<file path="src/rtl/bmp280_burst_sequencer.sv">
// BMP280 burst sequencer: writes N_CFG config words over SPI, then each sample period
// reads N_RD words and streams SYNC + low bytes (+ optional XOR checksum) over UART.
module bmp280_burst_sequencer #(
  parameter int DATA_WIDTH_SPI_CONFIG = 16,
  parameter int DATA_WIDTH_UART = 8,
  parameter int N_CFG = 2,
  parameter int N_RD = 9,
  parameter int SAMPLE_PERIOD = 500000,
  parameter logic [DATA_WIDTH_UART-1:0] SYNC_BYTE = 8'hA5,
  parameter bit CHECKSUM_EN = 1'b1
) (
  input  logic                                   clk,
  input  logic                                   rst_n,
  input  logic                                   start,
  input  logic [N_CFG*DATA_WIDTH_SPI_CONFIG-1:0] cfg_words,
  input  logic [N_RD*DATA_WIDTH_SPI_CONFIG-1:0]  rd_cmds,
  input  logic [DATA_WIDTH_SPI_CONFIG-1:0]       rx_byte_spi,
  input  logic                                   complete_spi,
  input  logic                                   complete_uart,
  output logic                                   enable_spi,
  output logic [DATA_WIDTH_SPI_CONFIG-1:0]       tx_byte_spi,
  output logic                                   enable_uart,
  output logic [DATA_WIDTH_UART-1:0]             tx_byte_uart,
  output logic                                   cfg_done,
  output logic                                   overrun,
  output logic [15:0]                            frame_count
);
  localparam int WS = DATA_WIDTH_SPI_CONFIG;
  localparam int WU = DATA_WIDTH_UART;
  localparam int CI_W = (N_CFG > 1) ? $clog2(N_CFG) : 1;
  localparam int RI_W = (N_RD > 1) ? $clog2(N_RD) : 1;
  localparam int TI_W = $clog2(N_RD + 2);
  localparam int TM_W = $clog2(SAMPLE_PERIOD);
  localparam int LAST_TX = CHECKSUM_EN ? N_RD + 1 : N_RD;

  typedef enum logic [3:0] {
    IDLE, CFG, CFG_GAP, WAIT, RD, RD_GAP, TX_SYNC, TX_DATA, TX_CSUM, TX_GAP
  } state_t;

  state_t state, next_state;
  logic [CI_W-1:0] cfg_idx;
  logic [RI_W-1:0] rd_idx;
  logic [TI_W-1:0] tx_idx;
  logic [TM_W-1:0] timer;
  logic            timer_run, pending;
  logic [WU-1:0]   rd_buf [N_RD];
  logic [WS-1:0]   cfg_sel, rd_sel;
  logic [WU-1:0]   uart_sel, csum;
  logic            tick, cfg_last, rd_last, tx_last;
  logic            unused_rx;

  assign unused_rx   = ^rx_byte_spi;
  assign tick        = timer_run && (timer == TM_W'(SAMPLE_PERIOD - 1));
  assign cfg_last    = (cfg_idx == CI_W'(N_CFG - 1));
  assign rd_last     = (rd_idx == RI_W'(N_RD - 1));
  assign tx_last     = (tx_idx == TI_W'(LAST_TX));
  assign enable_spi  = (state == CFG) || (state == RD);
  assign enable_uart = (state == TX_SYNC) || (state == TX_DATA) || (state == TX_CSUM);

  // Tx index: 0 = sync, 1..N_RD = buffered bytes, N_RD+1 = checksum.
  always_comb begin
    cfg_sel  = '0;
    rd_sel   = '0;
    csum     = '0;
    uart_sel = SYNC_BYTE;
    for (int k = 0; k < N_CFG; k++)
      if (cfg_idx == CI_W'(k)) cfg_sel = cfg_words[k*WS +: WS];
    for (int k = 0; k < N_RD; k++) begin
      if (rd_idx == RI_W'(k)) rd_sel = rd_cmds[k*WS +: WS];
      if (tx_idx == TI_W'(k + 1)) uart_sel = rd_buf[k];
      csum = csum ^ rd_buf[k];
    end
    if (tx_idx == TI_W'(N_RD + 1)) uart_sel = csum;
  end

  always_comb begin
    next_state = state;
    case (state)
      IDLE:    if (start) next_state = CFG;
      CFG:     if (complete_spi) next_state = cfg_last ? RD : CFG_GAP;
      CFG_GAP: next_state = CFG;
      WAIT:    if (tick || pending) next_state = RD;
      RD:      if (complete_spi) next_state = rd_last ? TX_SYNC : RD_GAP;
      RD_GAP:  next_state = RD;
      TX_SYNC, TX_DATA, TX_CSUM:
               if (complete_uart) next_state = tx_last ? WAIT : TX_GAP;
      TX_GAP:  next_state = (tx_idx <= TI_W'(N_RD)) ? TX_DATA : TX_CSUM;
      default: next_state = IDLE;
    endcase
  end

  always_ff @(posedge clk or negedge rst_n) begin
    if (!rst_n) state <= IDLE;
    else        state <= next_state;
  end

  always_ff @(posedge clk or negedge rst_n) begin
    if (!rst_n) begin
      tx_byte_spi  <= '0;
      tx_byte_uart <= '0;
      cfg_done     <= 1'b0;
      overrun      <= 1'b0;
      frame_count  <= '0;
      cfg_idx      <= '0;
      rd_idx       <= '0;
      tx_idx       <= '0;
      timer        <= '0;
      timer_run    <= 1'b0;
      pending      <= 1'b0;
      for (int k = 0; k < N_RD; k++) rd_buf[k] <= '0;
    end else begin
      // Output words are loaded on entry so they are stable for the whole handshake.
      if (next_state == CFG)     tx_byte_spi <= cfg_sel;
      else if (next_state == RD) tx_byte_spi <= rd_sel;
      if (next_state == TX_SYNC || next_state == TX_DATA || next_state == TX_CSUM)
        tx_byte_uart <= uart_sel;

      if (state == CFG && complete_spi) begin
        cfg_idx <= cfg_last ? '0 : cfg_idx + 1'b1;
        if (cfg_last) begin
          cfg_done  <= 1'b1;
          timer_run <= 1'b1;
        end
      end

      if (state == CFG && complete_spi && cfg_last) timer <= '0;
      else if (timer_run)                           timer <= tick ? '0 : timer + 1'b1;

      if (state == RD && complete_spi) begin
        for (int k = 0; k < N_RD; k++)
          if (rd_idx == RI_W'(k)) rd_buf[k] <= rx_byte_spi[WU-1:0];
        rd_idx <= rd_last ? '0 : rd_idx + 1'b1;
      end

      // A tick outside WAIT is remembered so the late burst starts as soon as WAIT is reached.
      if (tick && state != WAIT) begin
        overrun <= 1'b1;
        pending <= 1'b1;
      end else if (state == WAIT && next_state == RD) begin
        pending <= 1'b0;
      end

      if (enable_uart && complete_uart) begin
        if (tx_last) begin
          tx_idx      <= '0;
          frame_count <= frame_count + 1'b1;
        end else begin
          tx_idx <= tx_idx + 1'b1;
        end
      end
    end
  end
endmodule

</file>
<file path="config.mk">
export PLATFORM = ihp-sg13g2
export DESIGN_NAME = bmp280_burst_sequencer
export DESIGN_NICKNAME = d
export VERILOG_FILES = /design/src/rtl/bmp280_burst_sequencer.sv
export SDC_FILE = /design/constraint.sdc
export NUM_CORES = 1
export LEC_CHECK = 0
export BUFFER_PORTS_ARGS = -buffer_cell sg13g2_buf_2
export CORE_MARGIN = 20
export CORE_UTILIZATION = 56
export CTS_BUF_LIST = sg13g2_buf_8
export DETAILED_ROUTE_END_ITERATION = 10
export PLACE_DENSITY = 0.85
export SYNTH_ARGS = -nofsm -noshare
export SYNTH_HDL_FRONTEND = slang
export SYNTH_SLANG_ARGS = --single-unit
</file>
<file path="constraint.sdc">
create_clock -name clk -period 1.9 [get_ports clk]
set_input_delay 0.38 -clock clk [delete_from_list [all_inputs] [get_ports clk]]
set_output_delay 0.38 -clock clk [all_outputs]
set_load 0.02 [all_outputs]
</file>
<file path="ihp-sg13g2_excerpts/config.mk">
# From ihp-sg13g2/config.mk (excerpt)
# The design's config.mk overrides what is set with ?=.
export DONT_USE_CELLS += \
sg13g2_lgcp_1 \
sg13g2_sighold \
sg13g2_slgcp_1 \
sg13g2_dfrbp_2
export MIN_ROUTING_LAYER    ?= Metal2
export MAX_ROUTING_LAYER    ?= Metal5
</file>
<file path="ihp-sg13g2_excerpts/tech.lef">
# From ihp-sg13g2/lef/sg13g2_tech.lef (excerpt)
LAYER Metal1
  TYPE ROUTING ;
  DIRECTION HORIZONTAL ;
  PITCH 0.42 ;
  WIDTH 0.16 ;
END Metal1
LAYER Metal2
  TYPE ROUTING ;
  DIRECTION VERTICAL ;
  PITCH 0.48 ;
  WIDTH 0.20 ;
END Metal2
LAYER Metal3
  TYPE ROUTING ;
  DIRECTION HORIZONTAL ;
  PITCH 0.42 ;
  WIDTH 0.20 ;
END Metal3
LAYER Metal4
  TYPE ROUTING ;
  DIRECTION VERTICAL ;
  PITCH 0.48 ;
  WIDTH 0.20 ;
END Metal4
LAYER Metal5
  TYPE ROUTING ;
  DIRECTION HORIZONTAL ;
  PITCH 0.42 ;
  WIDTH 0.20 ;
END Metal5
# From ihp-sg13g2/lef/sg13g2_stdcell.lef (excerpt)
SITE CoreSite
  CLASS CORE ;
  SIZE 0.48 BY 3.78 ;
END CoreSite
</file>
<file path="ihp-sg13g2_excerpts/setRC.tcl">
# From ihp-sg13g2/setRC.tcl (excerpt)
# kohm/um and pF/um, for estimates until the routed wires are extracted.
set_layer_rc -layer Metal2 -resistance 2.53519E-03 -capacitance 1.69121E-04
set_layer_rc -layer Metal3 -resistance 1.54329E-03 -capacitance 1.82832E-04
set_layer_rc -layer Metal4 -resistance 6.31424E-04 -capacitance 1.66454E-04
set_layer_rc -layer Metal5 -resistance 6.84051E-04 -capacitance 8.57431E-05
set_wire_rc -signal -resistance 2.07259E-03 -capacitance 1.73072E-04
set_wire_rc -clock -resistance 2.48603E-03 -capacitance 1.44812E-04
</file>
<file path="ihp-sg13g2_excerpts/cells.lib">
/* An excerpt, not the whole library; the values are those that the flow read. Cells: for some kinds
   of gate, the type with the most instances after synthesis (run 1). Some cells of the worst setup
   path after synthesis (run 1) are included. Delay tables are given for some arcs of that path.
   Everything else is left out. */
/* ihp-sg13g2/lib/sg13g2_stdcell_typ_1p20V_25C.lib */
library (sg13g2_stdcell_typ_1p20V_25C) {
  delay_model : table_lookup;
  capacitive_load_unit (1,pf);
  leakage_power_unit : "1pW";
  time_unit : "1ns";
  voltage_unit : "1V";
  input_threshold_pct_fall : 50;
  input_threshold_pct_rise : 50;
  nom_temperature : 25;
  nom_voltage : 1.2;
  output_threshold_pct_fall : 50;
  output_threshold_pct_rise : 50;
  slew_lower_threshold_pct_fall : 20;
  slew_lower_threshold_pct_rise : 20;
  slew_upper_threshold_pct_fall : 80;
  slew_upper_threshold_pct_rise : 80;
  operating_conditions (sg13g2_stdcell_typ_1p20V_25C) {
    process : 1;
    temperature : 25;
    voltage : 1.2;
  }
  lu_table_template (TIMING_DELAY_7x7ds1) {
    variable_1 : input_net_transition;
    variable_2 : total_output_net_capacitance;
  }
  cell (sg13g2_a22oi_1) {
    area : 10.8486;
    cell_leakage_power : 138.865;
    pin (Y) {
      direction : "output";
      function : "!((A1*A2)+(B1*B2))";
    }
    pin (A1) {
      direction : "input";
      capacitance : 0.00310361;
    }
    pin (A2) {
      direction : "input";
      capacitance : 0.00309569;
    }
    pin (B1) {
      direction : "input";
      capacitance : 0.00303787;
    }
    pin (B2) {
      direction : "input";
      capacitance : 0.00301539;
    }
  }
  cell (sg13g2_and4_2) {
    area : 16.3296;
    pin (X) {
      direction : "output";
      function : "(A*B*C*D)";
      timing () {
        related_pin : "D";
        timing_sense : positive_unate;
        timing_type : combinational;
        cell_rise (TIMING_DELAY_7x7ds1) {
          index_1 ("0.0186, 0.0966, 0.174, 0.3294, 0.6408, 1.263, 2.5074");
          index_2 ("0.001, 0.0468, 0.078, 0.1296, 0.216, 0.36, 0.6");
          values ( \
            "0.16799, 0.266941, 0.314442, 0.387928, 0.509749, 0.708489, 1.0411", \
            "0.1966, 0.295924, 0.343739, 0.417784, 0.538429, 0.738523, 1.07079", \
            "0.218312, 0.318436, 0.366087, 0.440165, 0.56105, 0.760889, 1.09361", \
            "0.252832, 0.35552, 0.403629, 0.478143, 0.599036, 0.798832, 1.13134", \
            "0.306838, 0.415002, 0.4644, 0.538597, 0.659594, 0.859599, 1.19227", \
            "0.383453, 0.502926, 0.553567, 0.629666, 0.751062, 0.950741, 1.28347", \
            "0.485595, 0.62629, 0.683185, 0.76286, 0.88849, 1.08699, 1.41888" \
          );
        }
      }
    }
    pin (A) {
      direction : "input";
      capacitance : 0.00237367;
    }
    pin (B) {
      direction : "input";
      capacitance : 0.00249258;
    }
    pin (C) {
      direction : "input";
      capacitance : 0.00249039;
    }
    pin (D) {
      direction : "input";
      capacitance : 0.0024971;
    }
  }
  cell (sg13g2_dfrbpq_1) {
    area : 48.9888;
    cell_leakage_power : 510.516;
    pin (Q) {
      direction : "output";
      function : "IQ";
    }
    pin (CLK) {
      direction : "input";
      capacitance : 0.00276968;
    }
    pin (D) {
      direction : "input";
      capacitance : 0.00141962;
    }
    pin (RESET_B) {
      direction : "input";
      capacitance : 0.00508666;
    }
    ff (IQ,IQN) {
      clear : "RESET_B'";
      clocked_on : "CLK";
      next_state : "D";
    }
  }
  cell (sg13g2_mux2_1) {
    area : 18.144;
    cell_leakage_power : 246.339;
    pin (X) {
      direction : "output";
      function : "(!S*A0)+(S*A1)";
    }
    pin (A0) {
      direction : "input";
      capacitance : 0.00278055;
    }
    pin (A1) {
      direction : "input";
      capacitance : 0.00288461;
    }
    pin (S) {
      direction : "input";
      capacitance : 0.00505031;
    }
  }
  cell (sg13g2_nor2_1) {
    area : 7.2576;
    pin (Y) {
      direction : "output";
      function : "!(A+B)";
      timing () {
        related_pin : "B";
        timing_sense : negative_unate;
        timing_type : combinational;
        cell_rise (TIMING_DELAY_7x7ds1) {
          index_1 ("0.0186, 0.0966, 0.174, 0.3294, 0.6408, 1.263, 2.5074");
          index_2 ("0.001, 0.0234, 0.039, 0.0648, 0.108, 0.18, 0.3");
          values ( \
            "0.0354437, 0.167884, 0.257977, 0.406183, 0.654438, 1.06774, 1.75696", \
            "0.0583183, 0.203188, 0.293381, 0.442158, 0.690831, 1.10461, 1.79402", \
            "0.0706742, 0.236449, 0.327929, 0.476635, 0.725244, 1.14, 1.82824", \
            "0.0875366, 0.294866, 0.395804, 0.54924, 0.798443, 1.21217, 1.90141", \
            "0.110238, 0.382659, 0.507416, 0.682432, 0.944948, 1.36212, 2.05097", \
            "0.139966, 0.503209, 0.664244, 0.885028, 1.19355, 1.64636, 2.34522", \
            "0.178398, 0.659607, 0.878351, 1.16965, 1.5666, 2.11326, 2.89652" \
          );
        }
      }
    }
    pin (A) {
      direction : "input";
      capacitance : 0.00304068;
    }
    pin (B) {
      direction : "input";
      capacitance : 0.00291906;
    }
  }
  cell (sg13g2_xnor2_1) {
    area : 14.5152;
    cell_leakage_power : 194.767;
    pin (Y) {
      direction : "output";
      function : "!(A^B)";
    }
    pin (A) {
      direction : "input";
      capacitance : 0.00562179;
    }
    pin (B) {
      direction : "input";
      capacitance : 0.00508831;
    }
  }
}
</file>
# Word-level counts from Yosys, hierarchy flattened
# Index checks and enable logic that the tools add are counted.
# W data, S select, Z words.
# classes
add_sub_neg	5
n_mux	40
order_cmp	1
reduce_logical	30
n_bitwise	8
eq_ne	34
# ops
operator	n
$mux W16	12
$mux W8	10
$xor A8 B8 Y8	8
$eq A4 B3 Y1 const B	15
$mux W19	3
$mux W4	9
$pmux W4 S8	1
$eq A4 B4 Y1 const B	7
$eq A4 B2 Y1 const B	6
$reduce_and A2 Y1	11
$add A19 B1 Y19 const B	1
$eq A19 B19 Y1 const B	1
$add A16 B1 Y16 const B	1
$eq A4 B1 Y1 const B	4
$add A4 B1 Y4 const B	2
$logic_not A4 Y1	2
$logic_and A1 B1 Y1	7
$logic_or A1 B1 Y1	6
$reduce_bool A2 Y1	3
$le A4 B4 Y1 const B	1
$ne A4 B2 Y1 const B	1
$mux W1	3
$mux W3	1
$reduce_or A3 Y1	1
2 further kinds	2
# totals
wordCells	138
regBits	147
out_inout_bits	44
in_bits	197

# Depth between registers and ports, before layout
# Gate-level depths: netlist (run 1).
# depth
depth_word	12
ltp_mapped	12
depth_no_buf	9

# Worst setup path before layout (run 1)
# No wires, ideal clock.
# synth_path
path_type	flip-flop to flip-flop
from	register tx_idx[0]
to	register frame_count[15]
arrival_ns	1.449
setup_slack_ns	0.326
synth_period_minus_slack_ns	1.574
path_stages_with_launch	10
required_time_ns	1.776
path_cell_list	dfrbpq_1 buf_16 nand2b_2 nor2_1 buf_8 nand4_1 nor4_2 and4_2 nand3_1 xnor2_1
# synth_between
elab_chain_cells	2
# synth_rtl
element	line_no	rtl
from (decl)	43	logic [TI_W-1:0] tx_idx;
from (signal assigned)	148	tx_idx <= tx_idx + 1'b1;
$eq A4 B4 Y1	56	assign tx_last = (tx_idx == TI_W'(LAST_TX));
$reduce_and A2 Y1 (no source line)	-	
to (signal assigned)	146	frame_count <= frame_count + 1'b1;
to (decl)	26	output logic [15:0] frame_count
# Every way passes these cells.
# A chain may end at the register's enable or synchronous reset.

# Worst setup path after layout (run 1)
# layout_path
from	register state[2]
to	register frame_count[15]
# layout_between
elab_chain_cells	5
# layout_rtl
element	line_no	rtl
from (decl)	40	state_t state, next_state;
from (signal assigned)	94	else state <= next_state;
$eq A4 B3 Y1	58	assign enable_uart = (state == TX_SYNC) || (state == TX_DATA) || (state == TX_CSUM);
$logic_or A1 B1 Y1	58	
$logic_or A1 B1 Y1 (*)	58	
$logic_and A1 B1 Y1 (*)	143	if (enable_uart && complete_uart) begin
$reduce_and A2 Y1 (no source line) (*)	-	
# Mark *: on every way between the ends. The rest lies on a longest branch, timed or not.

# Use of the excerpt's cells after synthesis (run 1)
# synth_cells_by_type
cell	n	total_area_um2
dfrbpq_1	147	7201.4
mux2_1	133	2413.2
xnor2_1	82	1190.2
a22oi_1	67	726.9
nor2_1	37	268.5
and4_2	1	16.3
other types (31)	399	3933.6
all cells	866	15750.1

# Slew, load and delay along the worst setup path after synthesis (run 1)
# No wires, ideal clock.
# synth_launch
path_type	flip-flop to flip-flop
launch_clk_at_ns	0.0000
# synth_arcs
cell	arc	edges	input_slew_ns	load_pF	arc_delay_ns	out_arrival_ns
dfrbpq_1	CLK -> Q	rise -> fall	0.0000	0.0168	0.1839	0.1839
buf_16	A -> X	fall -> fall	0.0597	0.0299	0.0878	0.2717
nand2b_2	A_N -> Y	fall -> fall	0.0230	0.0085	0.1034	0.3751
nor2_1	B -> Y	fall -> rise	0.0431	0.0118	0.1084	0.4835
buf_8	A -> X	rise -> rise	0.1171	0.0304	0.1120	0.5955
nand4_1	D -> Y	rise -> fall	0.0330	0.0187	0.2289	0.8244
nor4_2	C -> Y	fall -> rise	0.2430	0.0088	0.1916	1.0159
and4_2	D -> X	rise -> rise	0.1574	0.0114	0.2364	1.2523
nand3_1	C -> Y	rise -> fall	0.0606	0.0051	0.0961	1.3484
xnor2_1	B -> Y	fall -> fall	0.0850	0.0014	0.1010	1.4494
# synth_path_end
arrival_ns	1.4494
required_time_ns	1.7757
setup_slack_ns	0.3263

==> parameters.txt, run 1 <==
Parameter                              Value

Run status
  Result of the run    complete, but fails checks
  Violated checks    fanout limit

Route
  Ratio of routed vias to standard cells    6.423
  Total via count after detailed routing    7675
  DRC violation total after the first TritonRoute iteration    463
  Post-detailed-route wirelength per cell    31.93 µm
  Number of antenna-violating nets in the routed design    0
  Detailed-routing iteration count for the pre-antenna-repair pass    5
  Sum of routed wire length over all layers    38.16 mm
  Final routed DRC violation total    0

Finish
  Area taken by multi-input logic gates    7733 µm²
  Final design area excluding fillers    19230 µm²
  Area of all sequential standard cells    7201 µm²
  Share of final-layout standard cells stronger than drive strength 1    0.2611
  Utilization after layout    0.7063
  Fillers    about 1200
  Commonest non-fill, non-tap cell in the layout    sg13g2_buf_2
  Area added between synthesis and finish    22.09%
  Diode insertion count for antenna repair    0
  Post-route non-filler standard cell count    1195
  Most used cells in the layout excluding fill and tap cells    sg13g2_buf_2, sg13g2_dfrbpq_1, sg13g2_mux2_1
  Final layout net count    1381

Global routing
  Largest net degree at the start of global routing    17
  Via count of the first global-routing pass    7872
  First-pass GRT wire length    56.78 mm
  Global-route total usage across every layer    0.1175
  Number of antenna violations at the first check in global routing    0
  Sum of overflow across all layers after global routing    0

Floorplanning
  Initial standard-cell utilization of the core    0.5785
  Top Ports    241
  Row count    43
  Placeable core region    27230 µm²
  Floorplan die width    207.7 µm
  Well Taps    0
  Die area    43150 µm²
  Height of the chip    207.7 µm

Setup path
  Worst Path Arrival    a little under 2 ns
  Max incr delay on CP    about 0.29 ns
  Startpoint type of the worst setup path    flip-flop
  Critical Path Slowest Stage Cell    sg13g2_nand4_1
  Crit-path max FO    7
  Type of the worst setup path    flip-flop to flip-flop
  Nature of the critical path endpoint    flip-flop
  Critical path, cell by cell    nand2b_1, nor2_2, a22oi_1, inv_4, nand4_1, nor4_2, and4_2, nand3_1, xnor2_1
  CP Data Required Time    2.08 ns

Timing
  Final slew viol count    0
  Final worst hold slack    approximately 0.28 ns
  Accumulated negative setup slack    0 ns
  Final period demand of the worst path    1.756 ns
  Hold violation count in the final report    0
  Setup repair after global routing missed its margin    false
  Post-route clock period utilization    0.9241
  Worst clock skew    0.009068 ns
  Transition time of the tightest slew-check pin    0.3787 ns
  Setup Viol. Count Final    0
  Max Fclk    between 500 and 600 MHz
  Number of max-fanout violations in the final report    1
  Worst slew margin relative to its limit    0.8490

Clocking
  Deepest clock path buffer count    3
  Worst skew pair latency    0.30 ns
  Post-CTS setup buffers    0
  Number of H-tree levels    5
  Clock tree from TritonCTS    built
  Clock root buffer    sg13g2_buf_8
  CTS clock-pin slew for the worst setup and hold paths    0.02 ns
  Total clock buffers created by CTS    49
  Clock Sinks    147

Placement
  IO buf count    about 230
  Cells after DPL    1133
  Final weighted congestion in routability-driven placement    0.7335
  Sum of net half-perimeters after detailed placement    29.88 mm
  Post-placement cell area    roughly 18000 µm²

Yosys
  Most area-hungry cell type in the Yosys netlist    sg13g2_dfrbpq_1
  Proportion of netlist area held by the largest area contributor    0.4572
  Top FF cell, synth    sg13g2_dfrbpq_1
  Post-synthesis register bit count    147
  Number of nets produced by synthesis    1063
  Dominant cells by area after synthesis    sg13g2_dfrbpq_1, sg13g2_mux2_1, sg13g2_xnor2_1
  Number of warnings printed during yosys synthesis    1
  Post-Syn Instances    between 800 and 900
  Synth cell types    37
  Synthesized area per cell    18.19 µm²
  Cell area after technology mapping    approximately 16000 µm²
  Portion of the post-synthesis area used by sequential elements    0.4572

Hold path
  Type of the most critical hold path    input pin to flip-flop

Run
  Max capacitance violation total    0

Pwr
  Pleak    roughly 640 nW
  Maximum resistive drop on vdd    17040 µV
  Power density cells    748.6 nW/µm²
-- per-layer routing --
| metal | wire, µm | share of wire | track usage | vias to the layer above |
|---|---|---|---|---|
| Metal1 | - | - | - | 3859 |
| Metal2 | 17980 | 0.47 | 0.2715 | 3499 |
| Metal3 | 18340 | 0.48 | 0.2017 | 307 |
| Metal4 | 1752 | 0.046 | 0.004155 | 10 |
| Metal5 | 94 | 0.0025 | 0 | - |
-- cell usage after synthesis (2+ instances only) --
cell and instances:
sg13g2_nor3_1 16, sg13g2_a21o_1 2, sg13g2_nor2_1 37, sg13g2_and4_1 2
sg13g2_xor2_1 17, sg13g2_or3_1 2, sg13g2_nand4_1 32, sg13g2_nand3_1 35
sg13g2_a21oi_1 16, sg13g2_nor2_2 2, sg13g2_a221oi_1 21, sg13g2_a22oi_1 67
sg13g2_o21ai_1 32, sg13g2_buf_8 7, sg13g2_buf_1 48, sg13g2_nor3_2 5
sg13g2_nor4_2 3, sg13g2_nand2b_1 24, sg13g2_buf_4 2, sg13g2_buf_2 10
sg13g2_nand2_1 36, sg13g2_and2_1 27, sg13g2_or2_1 8, sg13g2_xnor2_1 82
sg13g2_inv_1 25, sg13g2_and3_1 3, sg13g2_nand3b_1 3, sg13g2_mux2_1 133
sg13g2_dfrbpq_1 147, sg13g2_nor2b_1 15
-- state kept, by name, summed over array words and instances, names as in the netlist --
name          count
state             4
overrun           1
cfg_idx           1
frame_count      16
rd_buf           72
tx_idx            4
pending           1
rd_idx            4
timer            19
tx_byte_spi      16
tx_byte_uart      8
timer_run         1
-- critical path: cells and delay by family, from the launching register on --
| family | cells | cell delay [ns] |
|---|---|---|
| flip-flops | 1 | 0.25 |
| buffers and inverters | 1 | 0.06 |
| AND/OR/NAND/NOR | 6 | 1.07 |
| AO/OA/AOI/OAI | 1 | 0.15 |
| XOR/XNOR | 1 | 0.11 |
-- report_power, final --
part / total (mW) / switching [mW] / internal (mW)
clock network: 2.86 / 0.954 / 1.90
logic: 5.24 / 2.51 / 2.72
registers: 6.30 / 0.600 / 5.70
total: 14.4 / 4.07 / 10.3
-- area by class of cell --
cell class                 instances  area share
timing repair buffer             335      0.1521
clock buffer                      49     0.06009
inverter                          26    0.007642
sequential                       147      0.3744
multi-input combinational        625      0.4021
clock inverter                    13    0.003679
-- metrics by stage --
stage                     setup WS, ns  power, mW
after floorplan                 0.3263      10.20
after global placement          0.1451      11.28
after detailed placement       0.09978      11.47
after CTS                      0.09820      14.38
after global routing           0.04158      15.06
final                           0.1443      14.40
-- final timing paths --
path	startpoint	to	slack [ns]	cells after the start
setup / recovery	state[2]	frame_count[15]	0.14	9
hold / removal	rx_byte_spi[4]	rd_buf[44]	0.28	2
setup reg to reg	state[2]	frame_count[15]	0.14	9
hold reg to reg	overrun	overrun	0.29	1
max in group asynchronous	rst_n	timer[3]	1.02	4
min in group asynchronous	rst_n	tx_byte_spi[10]	0.36	1
-- kinds of logic (layout without fill, tap and decap cells) --
group,after synthesis,after routing,share of synthesized area
simple gates,255,255,0.1511
flops,147,147,0.4572
compound gates,138,138,0.09476
mux,133,133,0.1532
xor+xnor,99,99,0.09124
buf+inv,94,423,0.05242
-- repair_timing --
action	CTS	global route
endpoints found under the setup margin	0	14
hold buffers	0	0
gates resized for setup	0	1
No activity file was read; power rests on OpenSTA's default activity.
==> run 2, diff against run 1 <==
--- a/config.mk
+++ b/config.mk
@@ -6,6 +6,7 @@
 export NUM_CORES = 1
 export LEC_CHECK = 0
 export BUFFER_PORTS_ARGS = -buffer_cell sg13g2_buf_2
+export CORE_ASPECT_RATIO = 0.7
 export CORE_MARGIN = 20
 export CORE_UTILIZATION = 56
 export CTS_BUF_LIST = sg13g2_buf_8
==> run 2 against run 1 <==
The run still ends with fanout limit unresolved. Register-to-register slack worse by 0.02 ns. Clock skew is 0.0022 ns lower. Die area is 0.49% higher.
==> parameters.txt, run 2 (synthesis results as in run 1) <==
Parameter                              Value

Clocking
  Clock root buffer    sg13g2_buf_8 (unchanged)
  Clock tree from TritonCTS    built (unchanged)
  Total clock buffers created by CTS    49 (unchanged)
  Worst skew pair latency    0.30 ns (about the same)
  Deepest clock path buffer count    3 (unchanged)
  Number of H-tree levels    5 (unchanged)
  CTS clock-pin slew for the worst setup and hold paths    0.03 ns (was 0.02 ns)
  Clock Sinks    147 (unchanged)

Floorplanning
  Top Ports    241 (unchanged)
  Floorplan die width    240.5 µm (was 207.7 µm)
  Row count    36 (was 43)
  Initial standard-cell utilization of the core    0.5783 (was 0.5785)
  Well Taps    0 (unchanged)
  Die area    43360 µm² (was 43150 µm²)
  Height of the chip    180.3 µm (was 207.7 µm)
  Placeable core region    27240 µm² (was 27230 µm²)

Finish
  Commonest non-fill, non-tap cell in the layout    sg13g2_buf_2 (unchanged)
  Diode insertion count for antenna repair    0 (unchanged)
  Final design area excluding fillers    19270 µm² (was 19230 µm²)
  Registers with the most flip-flops    rd_buf x72, timer x19 (unchanged)
  Final layout net count    1388 (was 1381)
  Largest Register    rd_buf (unchanged)
  Number of flip-flops under the largest register name    72 (unchanged)
  Most used cells in the layout excluding fill and tap cells    sg13g2_buf_2, sg13g2_dfrbpq_1, sg13g2_mux2_1 (unchanged)
  Share of final-layout standard cells stronger than drive strength 1    0.2604 (was 0.2611)
  Area added between synthesis and finish    22.31% (was 22.09%)

Global routing
  Via count of the first global-routing pass    8257 (was 7872)
  First-pass GRT wire length    59.45 mm (was 56.78 mm)
  Number of antenna violations at the first check in global routing    0 (unchanged)
  Largest net degree at the start of global routing    17 (unchanged)
  Sum of overflow across all layers after global routing    0 (unchanged)
  Global-route total usage across every layer    0.1184 (was 0.1175)

Timing
  Post-route clock period utilization    0.9369 (was 0.9241)
  Worst slew margin relative to its limit    0.8370 (was 0.8490)
  Hold violation count in the final report    0 (unchanged)
  Setup Viol. Count Final    0 (unchanged)
  Accumulated negative setup slack    0 ns (unchanged)
  Final slew viol count    0 (unchanged)
  Setup repair after global routing missed its margin    false (unchanged)
  Transition time of the tightest slew-check pin    0.4087 ns (was 0.3787 ns)
  Minimum setup slack in the final design    0.1199 ns (was 0.1443 ns)
  Worst clock skew    0.006903 ns (was 0.009068 ns)
  Number of max-fanout violations in the final report    1 (unchanged)
  Max Fclk    561.8 MHz (was 569.6 MHz)
  Final period demand of the worst path    1.780 ns (was 1.756 ns)

Hold path
  Hold Path Stages    2 (unchanged)
  Hold wc startpoint    rx_byte_spi[0] (was rx_byte_spi[4])
  Type of the most critical hold path    input pin to flip-flop (unchanged)

Pwr
  Maximum resistive drop on vdd    12120 µV (was 17040 µV)
  Post-layout total power    14.55 mW (was 14.40 mW)
  Pleak    644.8 nW (was 642.9 nW)
  Power density cells    755.2 nW/µm² (was 748.6 nW/µm²)

Setup path
  Worst-case register-to-register setup slack    0.12 ns (was 0.14 ns)
  Crit-path max FO    7 (unchanged)
  R2R depth    9 (unchanged)
  Critical path startpoint    state[2] (unchanged)
  CP Data Required Time    2.07 ns (was 2.08 ns)
  Beginning of the worst register-to-register path    state[2] (unchanged)
  Worst Path Arrival    1.95 ns (was 1.93 ns)
  Nature of the critical path endpoint    flip-flop (unchanged)
  Startpoint type of the worst setup path    flip-flop (unchanged)
  Type of the worst setup path    flip-flop to flip-flop (unchanged)

Route
  Detailed-routed wire length on Metal3    19.33 mm (was 18.34 mm)
  Metal4 wirelength from detailed routing    1.616 mm (was 1.752 mm)
  Number of antenna-violating nets in the routed design    0 (unchanged)
  DRC violation total after the first TritonRoute iteration    448 (was 463)
  Post-detailed-route wirelength per cell    32.96 µm (was 31.93 µm)
  Ratio of routed vias to standard cells    6.502 (was 6.423)
  Total via count after detailed routing    7816 (was 7675)
  Detailed-routing iteration count for the pre-antenna-repair pass    5 (unchanged)
  Wire length the detailed router placed on Metal2    18.46 mm (was 17.98 mm)
  Sum of routed wire length over all layers    39.61 mm (was 38.16 mm)
  Final routed DRC violation total    0 (unchanged)

Placement
  Final weighted congestion in routability-driven placement    0.6701 (was 0.7335)
  Sum of net half-perimeters after detailed placement    31.08 mm (was 29.88 mm)
  Post-placement cell area    18020 µm² (was 18000 µm²)
  Worst-case setup slack after placement    0.1063 ns (was 0.09978 ns)
  IO buf count    232 (unchanged)

Run status
  Violated checks    fanout limit (unchanged)
  Result of the run    complete, but fails checks (unchanged)

Run
  Max capacitance violation total    0 (unchanged)
run 2: per-stage QoR:
step | cells | util | hold WS (ns)
2_1_floorplan | 866 | - | 0.2857
3_3_place_gp | 1140 | 0.6615 | 0.2698
3_5_place_dp | 1140 | 0.6615 | 0.2914
4_1_cts | 1202 | 0.7066 | 0.2639
5_1_grt | 1202 | 0.7074 | 0.2551
6_report | 1202 | 0.7074 | 0.2771
run 2: final timing paths:
kind                                   endpoint
worst max-delay path            frame_count[15]
worst min-delay path                 rd_buf[32]
worst max register to register  frame_count[15]
worst min register to register          overrun
max in group asynchronous            rd_buf[66]
min in group asynchronous            rd_buf[50]
run 2: routing by layer:
metal | track usage | up-vias | part of all wire
Metal5 | 0.001109 | - | 0.0052
Metal1 | - | 3875 | -
Metal2 | 0.2586 | 3633 | 0.47
Metal4 | 0.005073 | 15 | 0.041
Metal3 | 0.2130 | 293 | 0.49
run 2: what timing repair did:
action	in CTS	in global routing
hold buffers	0	0
endpoints found under the setup margin	0	16
setup buffers	0	0
gates resized for setup	0	3
run 2: power breakdown:
part / internal (mW) / total (mW) / switching, mW
clock: 1.91 / 2.91 / 1.00
combinational: 2.73 / 5.34 / 2.61
sequential: 5.70 / 6.30 / 0.602
total: 10.3 / 14.6 / 4.21
run 2: layout make-up:
class,count,area [µm²]
fillers,1197,7971
repair buffers,342,2945
clock buffers,49,1156
multi-input cells,625,7747
clock inverters,13,70.76
flip-flops and latches,147,7201
inverters,26,147.0
run 2: worst max-delay path, stage by stage (launching register included):
cell	delay, ns
sg13g2_dfrbpq_1	0.24
sg13g2_nand2b_1	0.12
sg13g2_nor2_2	0.08
sg13g2_a22oi_1	0.16
sg13g2_inv_4	0.06
sg13g2_nand4_1	0.29
sg13g2_nor4_2	0.24
sg13g2_and4_2	0.25
sg13g2_nand3_1	0.10
sg13g2_xnor2_1	0.11
